$ cat src/rtl/countdown_timer.sv
// Purpose: loadable down-counter with one-cycle terminal-count pulse, optional auto-reload and sticky underflow.
// Latency: every output is registered and reflects the inputs of the previous rising clk edge (load -> count in 1 cycle).
// Backpressure: none; dec is consumed on every cycle it is high, and a dec at count 0 saturates and flags underflow.
module countdown_timer #(
    parameter int WIDTH = 8
) (
    input  logic             clk,
    input  logic             rst,
    input  logic             load,
    input  logic [WIDTH-1:0] load_val,
    input  logic             dec,
    input  logic             auto_reload,
    output logic [WIDTH-1:0] count,
    output logic             zero,
    output logic             tc,
    output logic             busy,
    output logic             underflow
);

    typedef enum logic [1:0] {
        ST_IDLE = 2'd0,
        ST_RUN  = 2'd1,
        ST_DONE = 2'd2
    } state_t;

    localparam logic [WIDTH-1:0] ONE = {{(WIDTH-1){1'b0}}, 1'b1};

    state_t           state_q,     state_d;
    logic [WIDTH-1:0] count_q,     count_d;
    logic [WIDTH-1:0] reload_q,    reload_d;
    logic             zero_q,      zero_d;
    logic             tc_q,        tc_d;
    logic             busy_q,      busy_d;
    logic             underflow_q, underflow_d;

    // Next-state logic: load beats dec; RUN is the only state that ever holds a nonzero count.
    always_comb begin
        state_d     = state_q;
        count_d     = count_q;
        reload_d    = reload_q;
        underflow_d = underflow_q;
        tc_d        = 1'b0;

        if (load) begin
            count_d     = load_val;
            reload_d    = load_val;
            underflow_d = 1'b0;
            state_d     = (load_val != '0) ? ST_RUN : ST_IDLE;
        end else if (dec) begin
            unique case (state_q)
                ST_RUN: begin
                    if (count_q == ONE) begin
                        // Terminating decrement: pulse tc, then either restart the period or park in DONE.
                        tc_d = 1'b1;
                        if (auto_reload) begin
                            count_d = reload_q;
                        end else begin
                            count_d = '0;
                            state_d = ST_DONE;
                        end
                    end else begin
                        count_d = count_q - ONE;
                    end
                end
                ST_IDLE, ST_DONE: begin
                    // Count is already zero here: saturate rather than wrap, and remember the misuse.
                    count_d     = '0;
                    underflow_d = 1'b1;
                end
                default: begin
                    state_d = ST_IDLE;
                    count_d = '0;
                end
            endcase
        end

        // Status flags are derived from the next state so they land in the same cycle as the count.
        zero_d = (count_d == '0);
        busy_d = (state_d == ST_RUN);
    end

    // State and registered outputs; synchronous reset has top priority.
    always_ff @(posedge clk) begin
        if (rst) begin
            state_q     <= ST_IDLE;
            count_q     <= '0;
            reload_q    <= '0;
            zero_q      <= 1'b1;
            tc_q        <= 1'b0;
            busy_q      <= 1'b0;
            underflow_q <= 1'b0;
        end else begin
            state_q     <= state_d;
            count_q     <= count_d;
            reload_q    <= reload_d;
            zero_q      <= zero_d;
            tc_q        <= tc_d;
            busy_q      <= busy_d;
            underflow_q <= underflow_d;
        end
    end

    assign count     = count_q;
    assign zero      = zero_q;
    assign tc        = tc_q;
    assign busy      = busy_q;
    assign underflow = underflow_q;

endmodule
$ cat config.mk
export PLATFORM = asap7
export DESIGN_NAME = countdown_timer
export DESIGN_NICKNAME = d
export VERILOG_FILES = /design/src/rtl/countdown_timer.sv
export SDC_FILE = /design/constraint.sdc
export NUM_CORES = 1
export LEC_CHECK = 0
export ABC_AREA = 0
export ABC_CLOCK_PERIOD_IN_PS = 460
export CAP_MARGIN = 40
export CORE_MARGIN = 1
export CORE_UTILIZATION = 50
export CORNER = TC
export CTS_CLUSTER_DIAMETER = 8
export DETAILED_ROUTE_END_ITERATION = 10
export DONT_BUFFER_PORTS = 1
export PLACE_DENSITY = 0.68
export SLEW_MARGIN = 30
export SYNTH_ARGS = -nofsm -noshare
export SYNTH_HDL_FRONTEND = slang
export SYNTH_SLANG_ARGS = --single-unit
$ cat constraint.sdc
# times in ps, capacitances in fF
create_clock -name clk -period 460 [get_ports clk]
set_clock_uncertainty 10 [all_clocks]
set_input_delay 46 -clock clk [delete_from_list [all_inputs] [get_ports clk]]
set_output_delay 46 -clock clk [all_outputs]
set_load 5 [all_outputs]
# After elaboration in Yosys (flattened, before gate mapping)
# Cells that the tools add are included.
# classes
add_sub_neg	1
multipliers	0
div_mod_pow	0
order_cmp	0
n_eq_ne	4
shift	0
muxes	12
bitwise_logic	2
reduce_logical	7
# ops
cell	n
$mux W8	5
$eq A8 B1 Y1 const B	1
$logic_not A8 Y1	1
$mux W2	4
$reduce_bool A8 Y1	1
$sub A8 B1 Y8 const B	1
$eq A2 B1 Y1 const B	2
$pmux W2 S2	1
$reduce_or A2 Y1	2
$reduce_or A4 Y1	1
$eq A2 B2 Y1 const B	1
$logic_not A2 Y1	1
$mux W1	2
$not A1 Y1	2
$reduce_and A2 Y1	1
# word_totals
ff_bits	22
latch_bits	0
ram_bits	0
romBits	0
input_bits	13
output_inout_bits	12
mem_count	0

# Longest topological paths before layout
# Gate-level depths: netlist of the first run.
# depth
word_depth	6
mapped_depth	8
mapped_depth_nobuf	6

# Worst setup path before layout of the first run
# Ideal clock, no wire load.
# synth_path
path_type	register to register
start	register count_q[3] (netlist: count[3])
end	register zero_q (netlist: zero)
setup_ps	5.2
t_arrival_ps	263.4
slack_ps	181.4
stages_incl_launch_ff	8
synth_period_minus_slack_ps	278.6
cell_sequence	DFFHQNx1 > AND5x2 > AND4x1 > BUFx6f > AND4x1 > OAI22x1 > AND3x1 > AO31x2
# synth_between
elab_chain_cells	6
word_cells_on_any_way	7
cone_classes	add/sub (1); eq/ne (1); mux (4); reduce/logical (1)
# synth_rtl
element	line	text
start, declared	29	logic [WIDTH-1:0] count_q, count_d;
start signal, assigned	94	count_q <= count_d;
$sub A8 B1 Y8 or $eq A8 B1 Y1 (tied branches)	62, 52	
$mux W8	52	if (count_q == ONE) begin
$mux W8	50	unique case (state_q)
$mux W8 (*)	49	end else if (dec) begin
$mux W8 (*)	44	if (load) begin
$logic_not A8 Y1 (*)	78	zero_d = (count_d == '0);
end signal, assigned	96	zero_q <= zero_d;
end, declared	31	logic zero_q, zero_d;
# Mark *: on every way between the ends. The rest lies on a longest branch, timed or not.
# A chain may end at the register's enable or synchronous reset.

# Final worst setup path of the first run
# Same ends and word-level chain as after synthesis.

==> flow_summary.toml, run 1 <==
[outcome]
status = "finished, final reports clean"

[worst_setup_path]
r2r.worst_path.cells = 6
crit_start = "count[3]"
cp-start-kind = "flop"
worstPathRequired_ps = 499
cp_data_arrival_time_ps = 347
end_kind = "flop"
path_class = "flop to flop"
rr_endpoint = "zero"
crit_fanout = 9
rrSetupSlack_ps = 152
r2r-start = "count[3]"

[sta]
tightest_slew_ps = 148
setup_viol = 0
rsz0062_at_grt = "no"
slew_violations = 0
period_minus_slack_ps = 308
hold_ws_ps = 3.53
fmax_mhz = 3240
setup_ws_ps = 152
post-route-period-util_pct = 67.0
setup-tns-final_ps = 0
hold_viol = 0
maxSlewHeadroom_pct = 53.6

[clocking]
cts_buffers = 3
cts_buffer_depth = 2
clk_pin_slew_worst_paths_ps = 37
clk_latency_ps = 48
cts_tree = "built"
ctsResizeCount = 0
cts.sinks = 22
root_buffer = "BUFx2"
h-tree-depth = 1

[yosys]
synth_seq_area_share_pct = 32.5
syn_nets = 170
postSynthCellCount = 157
ys_types = 36
synth_async_sr_flop_share_pct = 0
synth.ff_latch_count = 22
syn_area_um2 = 19.8
syn_avg_cell_area_um2 = 0.126
yosys_warnings = 1
synthFlopType = "DFFHQNx1"

[grt]
grt_pass1_wl_um = 617
grt_pass1_vias = 1301
grt_usage_pct = 7.28
grt_max_degree = 20
grt_overflow = 0

[power]
ir_worst_vdd_v = 0.00144
leakage_nw = 14.6
finalPower_uw = 119
p_per_area_mw_per_mm2 = 5830

[worst_hold_path]
min_from = "load"
min_to = "reload_q[0]"
hold_class = "primary input to flop"
hold_depth = 2

[placed_design]
port_buffers = 0
gp_congestion = 0.518
place_area_um2 = 19.8
dp_hpwl_um = 289
dp_slack_ps = 156

[route]
vias_per_cell = 7.20
drc = 0
antenna_left = 0
vias = 1426
wl_per_cell_um = 1.96
drtIter0Drc = 27
routed_wl_um = 388
dr.pass1.iters = 4

[floorplanning]
num_rows = 22
die_area_um2 = 68.6
fp.dieH_um = 8.29
io_pins = 25
die_x_um = 8.29
core_um2 = 36.9
start_util_pct = 53.6

[finish]
fin_nets = 169
area_growth_pct = 3.39
drive_gt1_share_pct = 30.5
final_cell_area_um2 = 20.4
diodes = 0

[flow_run]
drv_cap = 0
-- cell type report --
cell class	instances	area, um^2
Sequential cell	22	6.42
Multi-Input combinational cell	98	11.0
Tap cell	44	1.28
Inverter	26	1.17
Fill cell	220	16.5
Timing Repair Buffer	5	0.365
Clock buffer	3	0.219
-- sequential cells by signal (all words and copies together) (netlist names) --
| signal | cells |
|---|---|
| busy | 1 |
| reload_q | 8 |
| count | 8 |
| state_q | 2 |
| tc | 1 |
| zero | 1 |
| underflow | 1 |
-- layout by cell type, fill, tap and decap left out, drive strengths merged, types with 4 or more instances in the layout --
cell / synthesis / final
INV: 26 / 26
DFFHQN: 22 / 22
AND4: 11 / 11
NOR2: 10 / 10
AND3: 9 / 9
OA21: 8 / 8
BUF: 11 / 8
OR2: 7 / 7
AND2: 6 / 6
OA211: 6 / 6
AO21: 5 / 5
NAND2: 5 / 5
OR4: 4 / 4
-- critical path, cell delays in order, from the launching register on --
cell and delay, ps:
DFFHQNx1 82, AND5x2 53, AND4x1 61, AND4x1 41
OAI22x1 16, AND3x1 26, AO31x2 18
-- worst max path at each step --
stage	to	cells past startpoint	slack, ps
finish	zero	6	152
global placement	zero	6	162
detailed placement	zero	6	156
CTS	zero	6	152
floorplan	zero	7	181
global route	zero	6	144
-- per-layer routing --
metal  global-route usage, %  wire length, um  vias up
M7                         0                0        -
M6                         0                0        0
M5                      2.88               16        0
M4                      2.56               45       15
M3                      13.9              180      105
M2                      16.2              146      763
M1                         -                -      543
-- per-stage QoR --
step / std cells / util [%]
after floorplan: 157 / -
after global placement: 190 / 53.8
after detailed placement: 190 / 53.8
after CTS: 197 / 55.2
after global routing: 198 / 55.4
final: 198 / 55.4
-- repair_timing --
action | 4_1_cts | 5_1_grt
endpoints found under the hold margin | 16 | 1
setup buffers | 0 | 0
hold buffers | 4 | 1
-- synth_stat cells (2+ instances only) --
cell type   n  area [um^2]
AO31x2      2        0.467
AOI21x1     2        0.233
OA211x2     6        0.700
INVx1      25         1.09
NAND2x1     5        0.437
AOI211x1    2        0.350
BUFx2       4        0.292
XNOR2x2     2        0.321
OR2x2       6        0.525
NAND3x1     2        0.321
OAI21x1     3        0.350
OA21x2      8        0.816
AND4x2      3        0.350
AND5x1      2        0.233
OR4x1       4        0.408
AO221x1     2        0.292
AO21x1      5        0.437
BUFx4f      2        0.233
AND2x2      6        0.525
AND3x1      9        0.787
OR5x1       2        0.233
DFFHQNx1   22         6.42
NOR2x1     10        0.875
AND4x1      8        0.816
BUFx6f      4        0.583
-- report_power, final --
group	internal (mW)	total, mW	switching [mW]
clock network	0.00685	0.0235	0.0166
registers	0.0597	0.0639	0.00416
logic	0.0143	0.0319	0.0175
-- cell families (layout without fill, tap and decap cells) --
| kind of cell | after synthesis | after routing | synth area share [%] |
|---|---|---|---|
| compound gates | 36 | 36 | 23.5 |
| flops | 22 | 22 | 32.5 |
| buf+inv | 37 | 34 | 12.0 |
| simple gates | 60 | 60 | 30.4 |
| xor+xnor | 2 | 2 | 1.62 |
Power figures use the tool's default switching activity.
==> run 2: changes to the inputs <==
- ABC_AREA: 0 -> 1
- ABC_CLOCK_PERIOD_IN_PS: 460 -> 300
- clock period: 460 -> 300 ps (I/O delays scaled with it)
==> flow_summary.toml, run 2 <==
[power]
leakage_nw = 18.8
finalPower_uw = 190
p_per_area_mw_per_mm2 = 7950
ir_worst_vdd_v = 0.00309

[yosys]
synth_top_area_share_pct = 30.0
postSynthCellCount = 181
synth_commonest_cells = "32 x INVx1, 22 x DFFHQNx1, 19 x NOR2x1, 18 x AND2x2, 17 x NAND2x1"
synth_most_common_cell = "INVx1"
syn_avg_cell_area_um2 = 0.118
synth_async_sr_flop_share_pct = 0
syn_area_um2 = 21.4
ys_top_cells_by_area = "DFFHQNx1 30%, OAI21x1 8.7%, NOR2x1 7.8%, AND2x2 7.4%, NAND2x1 7.0%"
yosysTopAreaCell = "DFFHQNx1"
yosys_warnings = 1
synth_seq_area_share_pct = 30.0
syn_nets = 194
synthFlopType = "DFFHQNx1"
ys_types = 28
synth.ff_latch_count = 22

[sta]
tightest_slew_ps = 108
rsz0062_at_grt = "no"
slew_violations = 0
hold_viol = 0
post-route-period-util_pct = 94.8
maxSlewHeadroom_pct = 66.4
period_minus_slack_ps = 285
setup-tns-final_ps = 0
setup_ws_ps = 15.5
hold_ws_ps = 1.01
fmax_mhz = 3510
setup_viol = 0

[clocking]
root_buffer = "BUFx2"
cts_buffers = 3
cts_tree = "built"
clk_pin_slew_worst_paths_ps = 34
clk_latency_ps = 47
h-tree-depth = 1
cts_buffer_depth = 2
cts.sinks = 22

[grt]
grt_usage_pct = 6.90
use_m4_pct = 3.07
grt_pass1_vias = 1369
grt_pass1_wl_um = 605
busiest_layer = "M2"
use_m2_pct = 15.4
grt_max_degree = 19
m3_usage_pct = 13.1
grt_overflow = 0

[route]
vias = 1419
antenna_left = 0
vias_per_cell = 5.79
drc = 0
routed_wl_um = 377
drtIter0Drc = 26
wl_per_cell_um = 1.54
dr.pass1.iters = 2

[floorplanning]
fp.dieH_um = 8.54
die_area_um2 = 72.9
num_rows = 23
core_um2 = 40.2
die_x_um = 8.54
start_util_pct = 53.2
io_pins = 25

[placed_design]
dp_cells = 228
port_buffers = 0
gp_congestion = 0.503
place_area_um2 = 22.6
dp_slack_ps = 12.4
dp_hpwl_um = 308

[finish]
fin_cells = 245
fin_nets = 214
area_growth_pct = 11.7
final_common_cell = "INVx1"
post-route-util_pct = 59.3
final_cell_area_um2 = 23.9
drive_gt1_share_pct = 33.7
diodes = 0
final_cell_mix = "32 x INVx1, 21 x DFFHQNx1, 19 x NOR2x1"

[outcome]
status = "finished, final reports clean"

[flow_run]
drv_cap = 0

[worst_setup_path]
cp-start-kind = "flop"
end_kind = "flop"
crit_fanout = 5
cp_data_arrival_time_ps = 318
worstPathRequired_ps = 333
path_class = "flop to flop"

[worst_hold_path]
hold_class = "primary input to flop"
run 2: cells by family (layout without fill, tap and decap cells):
group | Yosys count | in the layout | synth area share (%)
AO/OA/AOI/OAI | 43 | 43 | 23.0
buffers and inverters | 43 | 61 | 11.7
flip-flops | 22 | 22 | 30.0
AND/OR/NAND/NOR | 73 | 73 | 35.2
run 2: repair_timing:
| item | CTS | global route |
|---|---|---|
| resized for setup | 0 | 1 |
| hold buffers | 13 | 1 |
| hold endpoints to repair | 22 | 1 |
| setup buffers | 0 | 0 |
| endpoints found under the setup margin | 0 | 1 |
run 2: critical path, cell delays in order (launching register included):
cell and delay [ps]:
DFFHQNx2 88, NAND2x1 36, NOR2x2 25, NAND2x2 19, NOR2x1 13, OAI21x1 16, AOI21x1 12, OAI21x1 19
NOR2x1 16, NAND2x1 14, OAI21x1 11
run 2: report_power, final:
group	switching (mW)	leakage [nW]	internal, mW	total (mW)
clock network	0.0242	0.205	0.0105	0.0347
logic	0.0364	13.5	0.0226	0.0590
registers	0.00475	5.01	0.0913	0.0960
total	0.0654	18.8	0.124	0.190
run 2: final timing paths:
check / start / end / slack (ps) / cells after the start
setup reg to reg: count[0] / zero / 15 / 10
setup / recovery: count[0] / zero / 15 / 10
hold reg to reg: reload_q[2] / reload_q[2] / 57 / 2
hold / removal: load / tc / 1 / 2
run 2: layout make-up:
class	instances	area, um^2
inverters	37	1.79
repair buffers	21	1.63
fillers	218	16.4
flip-flops and latches	22	6.43
clock buffers	3	0.219
multi-input cells	116	12.5
well taps	46	1.34
run 2: layer usage:
| layer | wire length, um | vias up |
|---|---|---|
| M2 | 146 | 730 |
| M1 | - | 600 |
| M4 | 45 | 13 |
| M7 | 0 | - |
| M3 | 174 | 76 |
| M5 | 10 | 0 |
| M6 | 0 | 0 |
==> run 3: changes to the inputs <==
- HOLD_SLACK_MARGIN: not set -> 10.0
==> flow_summary.toml, run 3 (synthesis results as in run 2) <==
[outcome]
status = "finished, final reports clean"

[grt]
grt_usage_pct = 6.98
m3_usage_pct = 13.7
grt_pass1_wl_um = 615
grt_max_degree = 19
grt_overflow = 0
use_m4_pct = 2.78
use_m2_pct = 15.4
busiest_layer = "M2"
grt_pass1_vias = 1425

[route]
wl_per_cell_um = 1.49
routed_wl_um = 378
dr.pass1.iters = 2
antenna_left = 0
vias_per_cell = 5.76
drc = 0
vias = 1464
drtIter0Drc = 18

[worst_setup_path]
rrSetupSlack_ps = 16
critical_path_depth = 10
crit_path_cell_trace = "NAND2x1 -> NOR2x2 -> NAND2x2 -> NOR2x1 -> OAI21x1 -> AOI21x1 -> OAI21x1 -> NOR2x1 -> NAND2x1 -> OAI21x1"
critical_path.most_common_cell = "OAI21x1"
crit_fanout = 5
cp_data_arrival_time_ps = 318
slowest_delay_ps = 88
critPathBufInv = 0
end_kind = "flop"
crit_start = "count[0]"
path_class = "flop to flop"
rr_endpoint = "zero"
cp-start-kind = "flop"
worstPathRequired_ps = 334
crit_slowest_cell = "DFFHQNx2"
r2r-start = "count[0]"
crit_family = "simple AND/OR/NAND/NOR gates"
cp-endpoint = "zero"
r2r.worst_path.cells = 10

[sta]
maxSlewHeadroom_pct = 66.4
rsz0062_at_grt = "no"
setup-tns-final_ps = 0
tightest_slew_ps = 108
period_minus_slack_ps = 284
setup_ws_ps = 15.7
post-route-period-util_pct = 94.8
slew_violations = 0
fmax_mhz = 3520
hold_viol = 0
setup_viol = 0

[floorplanning]
io_pins = 25
die_x_um = 8.54
fp.dieH_um = 8.54
start_util_pct = 53.2
num_rows = 23
core_um2 = 40.2
die_area_um2 = 72.9

[power]
finalPower_uw = 193
leakage_nw = 19.5
ir_worst_vdd_v = 0.00310
p_per_area_mw_per_mm2 = 7850

[placed_design]
gp_congestion = 0.503
dp_hpwl_um = 308
port_buffers = 0
dp_slack_ps = 12.4

[finish]
fin_nets = 223
post-route-util_pct = 61.0
fill_cells = 219
area_growth_pct = 14.7
ff_latch_area_um2 = 6.43
drive_gt1_share_pct = 36.5
diodes = 0
final_cell_mix = "32 x INVx1, 26 x BUFx2, 21 x DFFHQNx1"
final_common_cell = "INVx1"
multi_input_area_um2 = 12.5

[clocking]
cts_buffers = 3
cts.sinks = 22
postCtsSetupRepairBufs = 0
h-tree-depth = 1
clk_latency_ps = 47
root_buffer = "BUFx2"
cts_tree = "built"
cts_buffer_depth = 2
clk_pin_slew_worst_paths_ps = 35

[flow_run]
drv_cap = 0

[worst_hold_path]
hold_class = "primary input to flop"
hold_depth = 4
==> run 3: cell count changes in the layout (fill, tap and decap cells not counted), sizes merged <==
cell / before / now
BUF: 24 / 33
==> run 3: worst min path at each step <==
stage                start         end  slack (ps)
2_1_floorplan          rst  state_q[1]          17
3_3_place_gp           rst  state_q[1]          18
6_report       auto_reload    count[6]          13
4_1_cts        auto_reload    count[6]          13
5_1_grt        load_val[6]    count[6]          10
3_5_place_dp           rst  state_q[1]          18
==> run 3: through the flow <==
stage               instance area, um^2  std cells  hold WS (ps)
global route                       24.5        254          10.5
CTS                                24.5        254          12.7
finish                             24.5        254          13.2
floorplan                          21.4        181          17.4
global placement                   22.6        228          17.8
detailed placement                 22.6        228          18.2
==> run 3: worst min-delay path, delay by kind of cell <==
| kind | cells | cell delay, ps |
|---|---|---|
| compound gates | 2 | 24 |
| simple gates | 2 | 35 |
==> run 3: metal layers <==
| metal | wire [um] | up-vias |
|---|---|---|
| M4 | 44 | 15 |
| M3 | 176 | 74 |
| M6 | 0 | 0 |
| M5 | 9 | 0 |
| M1 | - | 618 |
| M2 | 148 | 757 |
| M7 | 0 | - |
==> run 3: area by class of cell <==
cell class | instances | share of cell area, %
flip-flops and latches | 22 | 26.2
multi-input cells | 116 | 50.8
well taps | 46 | 5.47
repair buffers | 30 | 9.33
inverters | 37 | 7.31
clock buffers | 3 | 0.891
==> run 3: what timing repair did <==
action,in CTS,in global routing
hold buffers,23,0
resized for setup,0,1
hold endpoints to repair,22,0
endpoints found under the setup margin,0,1
==> run 3: power breakdown <==
part / switching [mW] / internal (mW) / leakage, nW
Sequential: 0.00477 / 0.0913 / 5.01
Clock: 0.0244 / 0.0105 / 0.205
Combinational: 0.0374 / 0.0242 / 14.3
Total: 0.0665 / 0.126 / 19.5
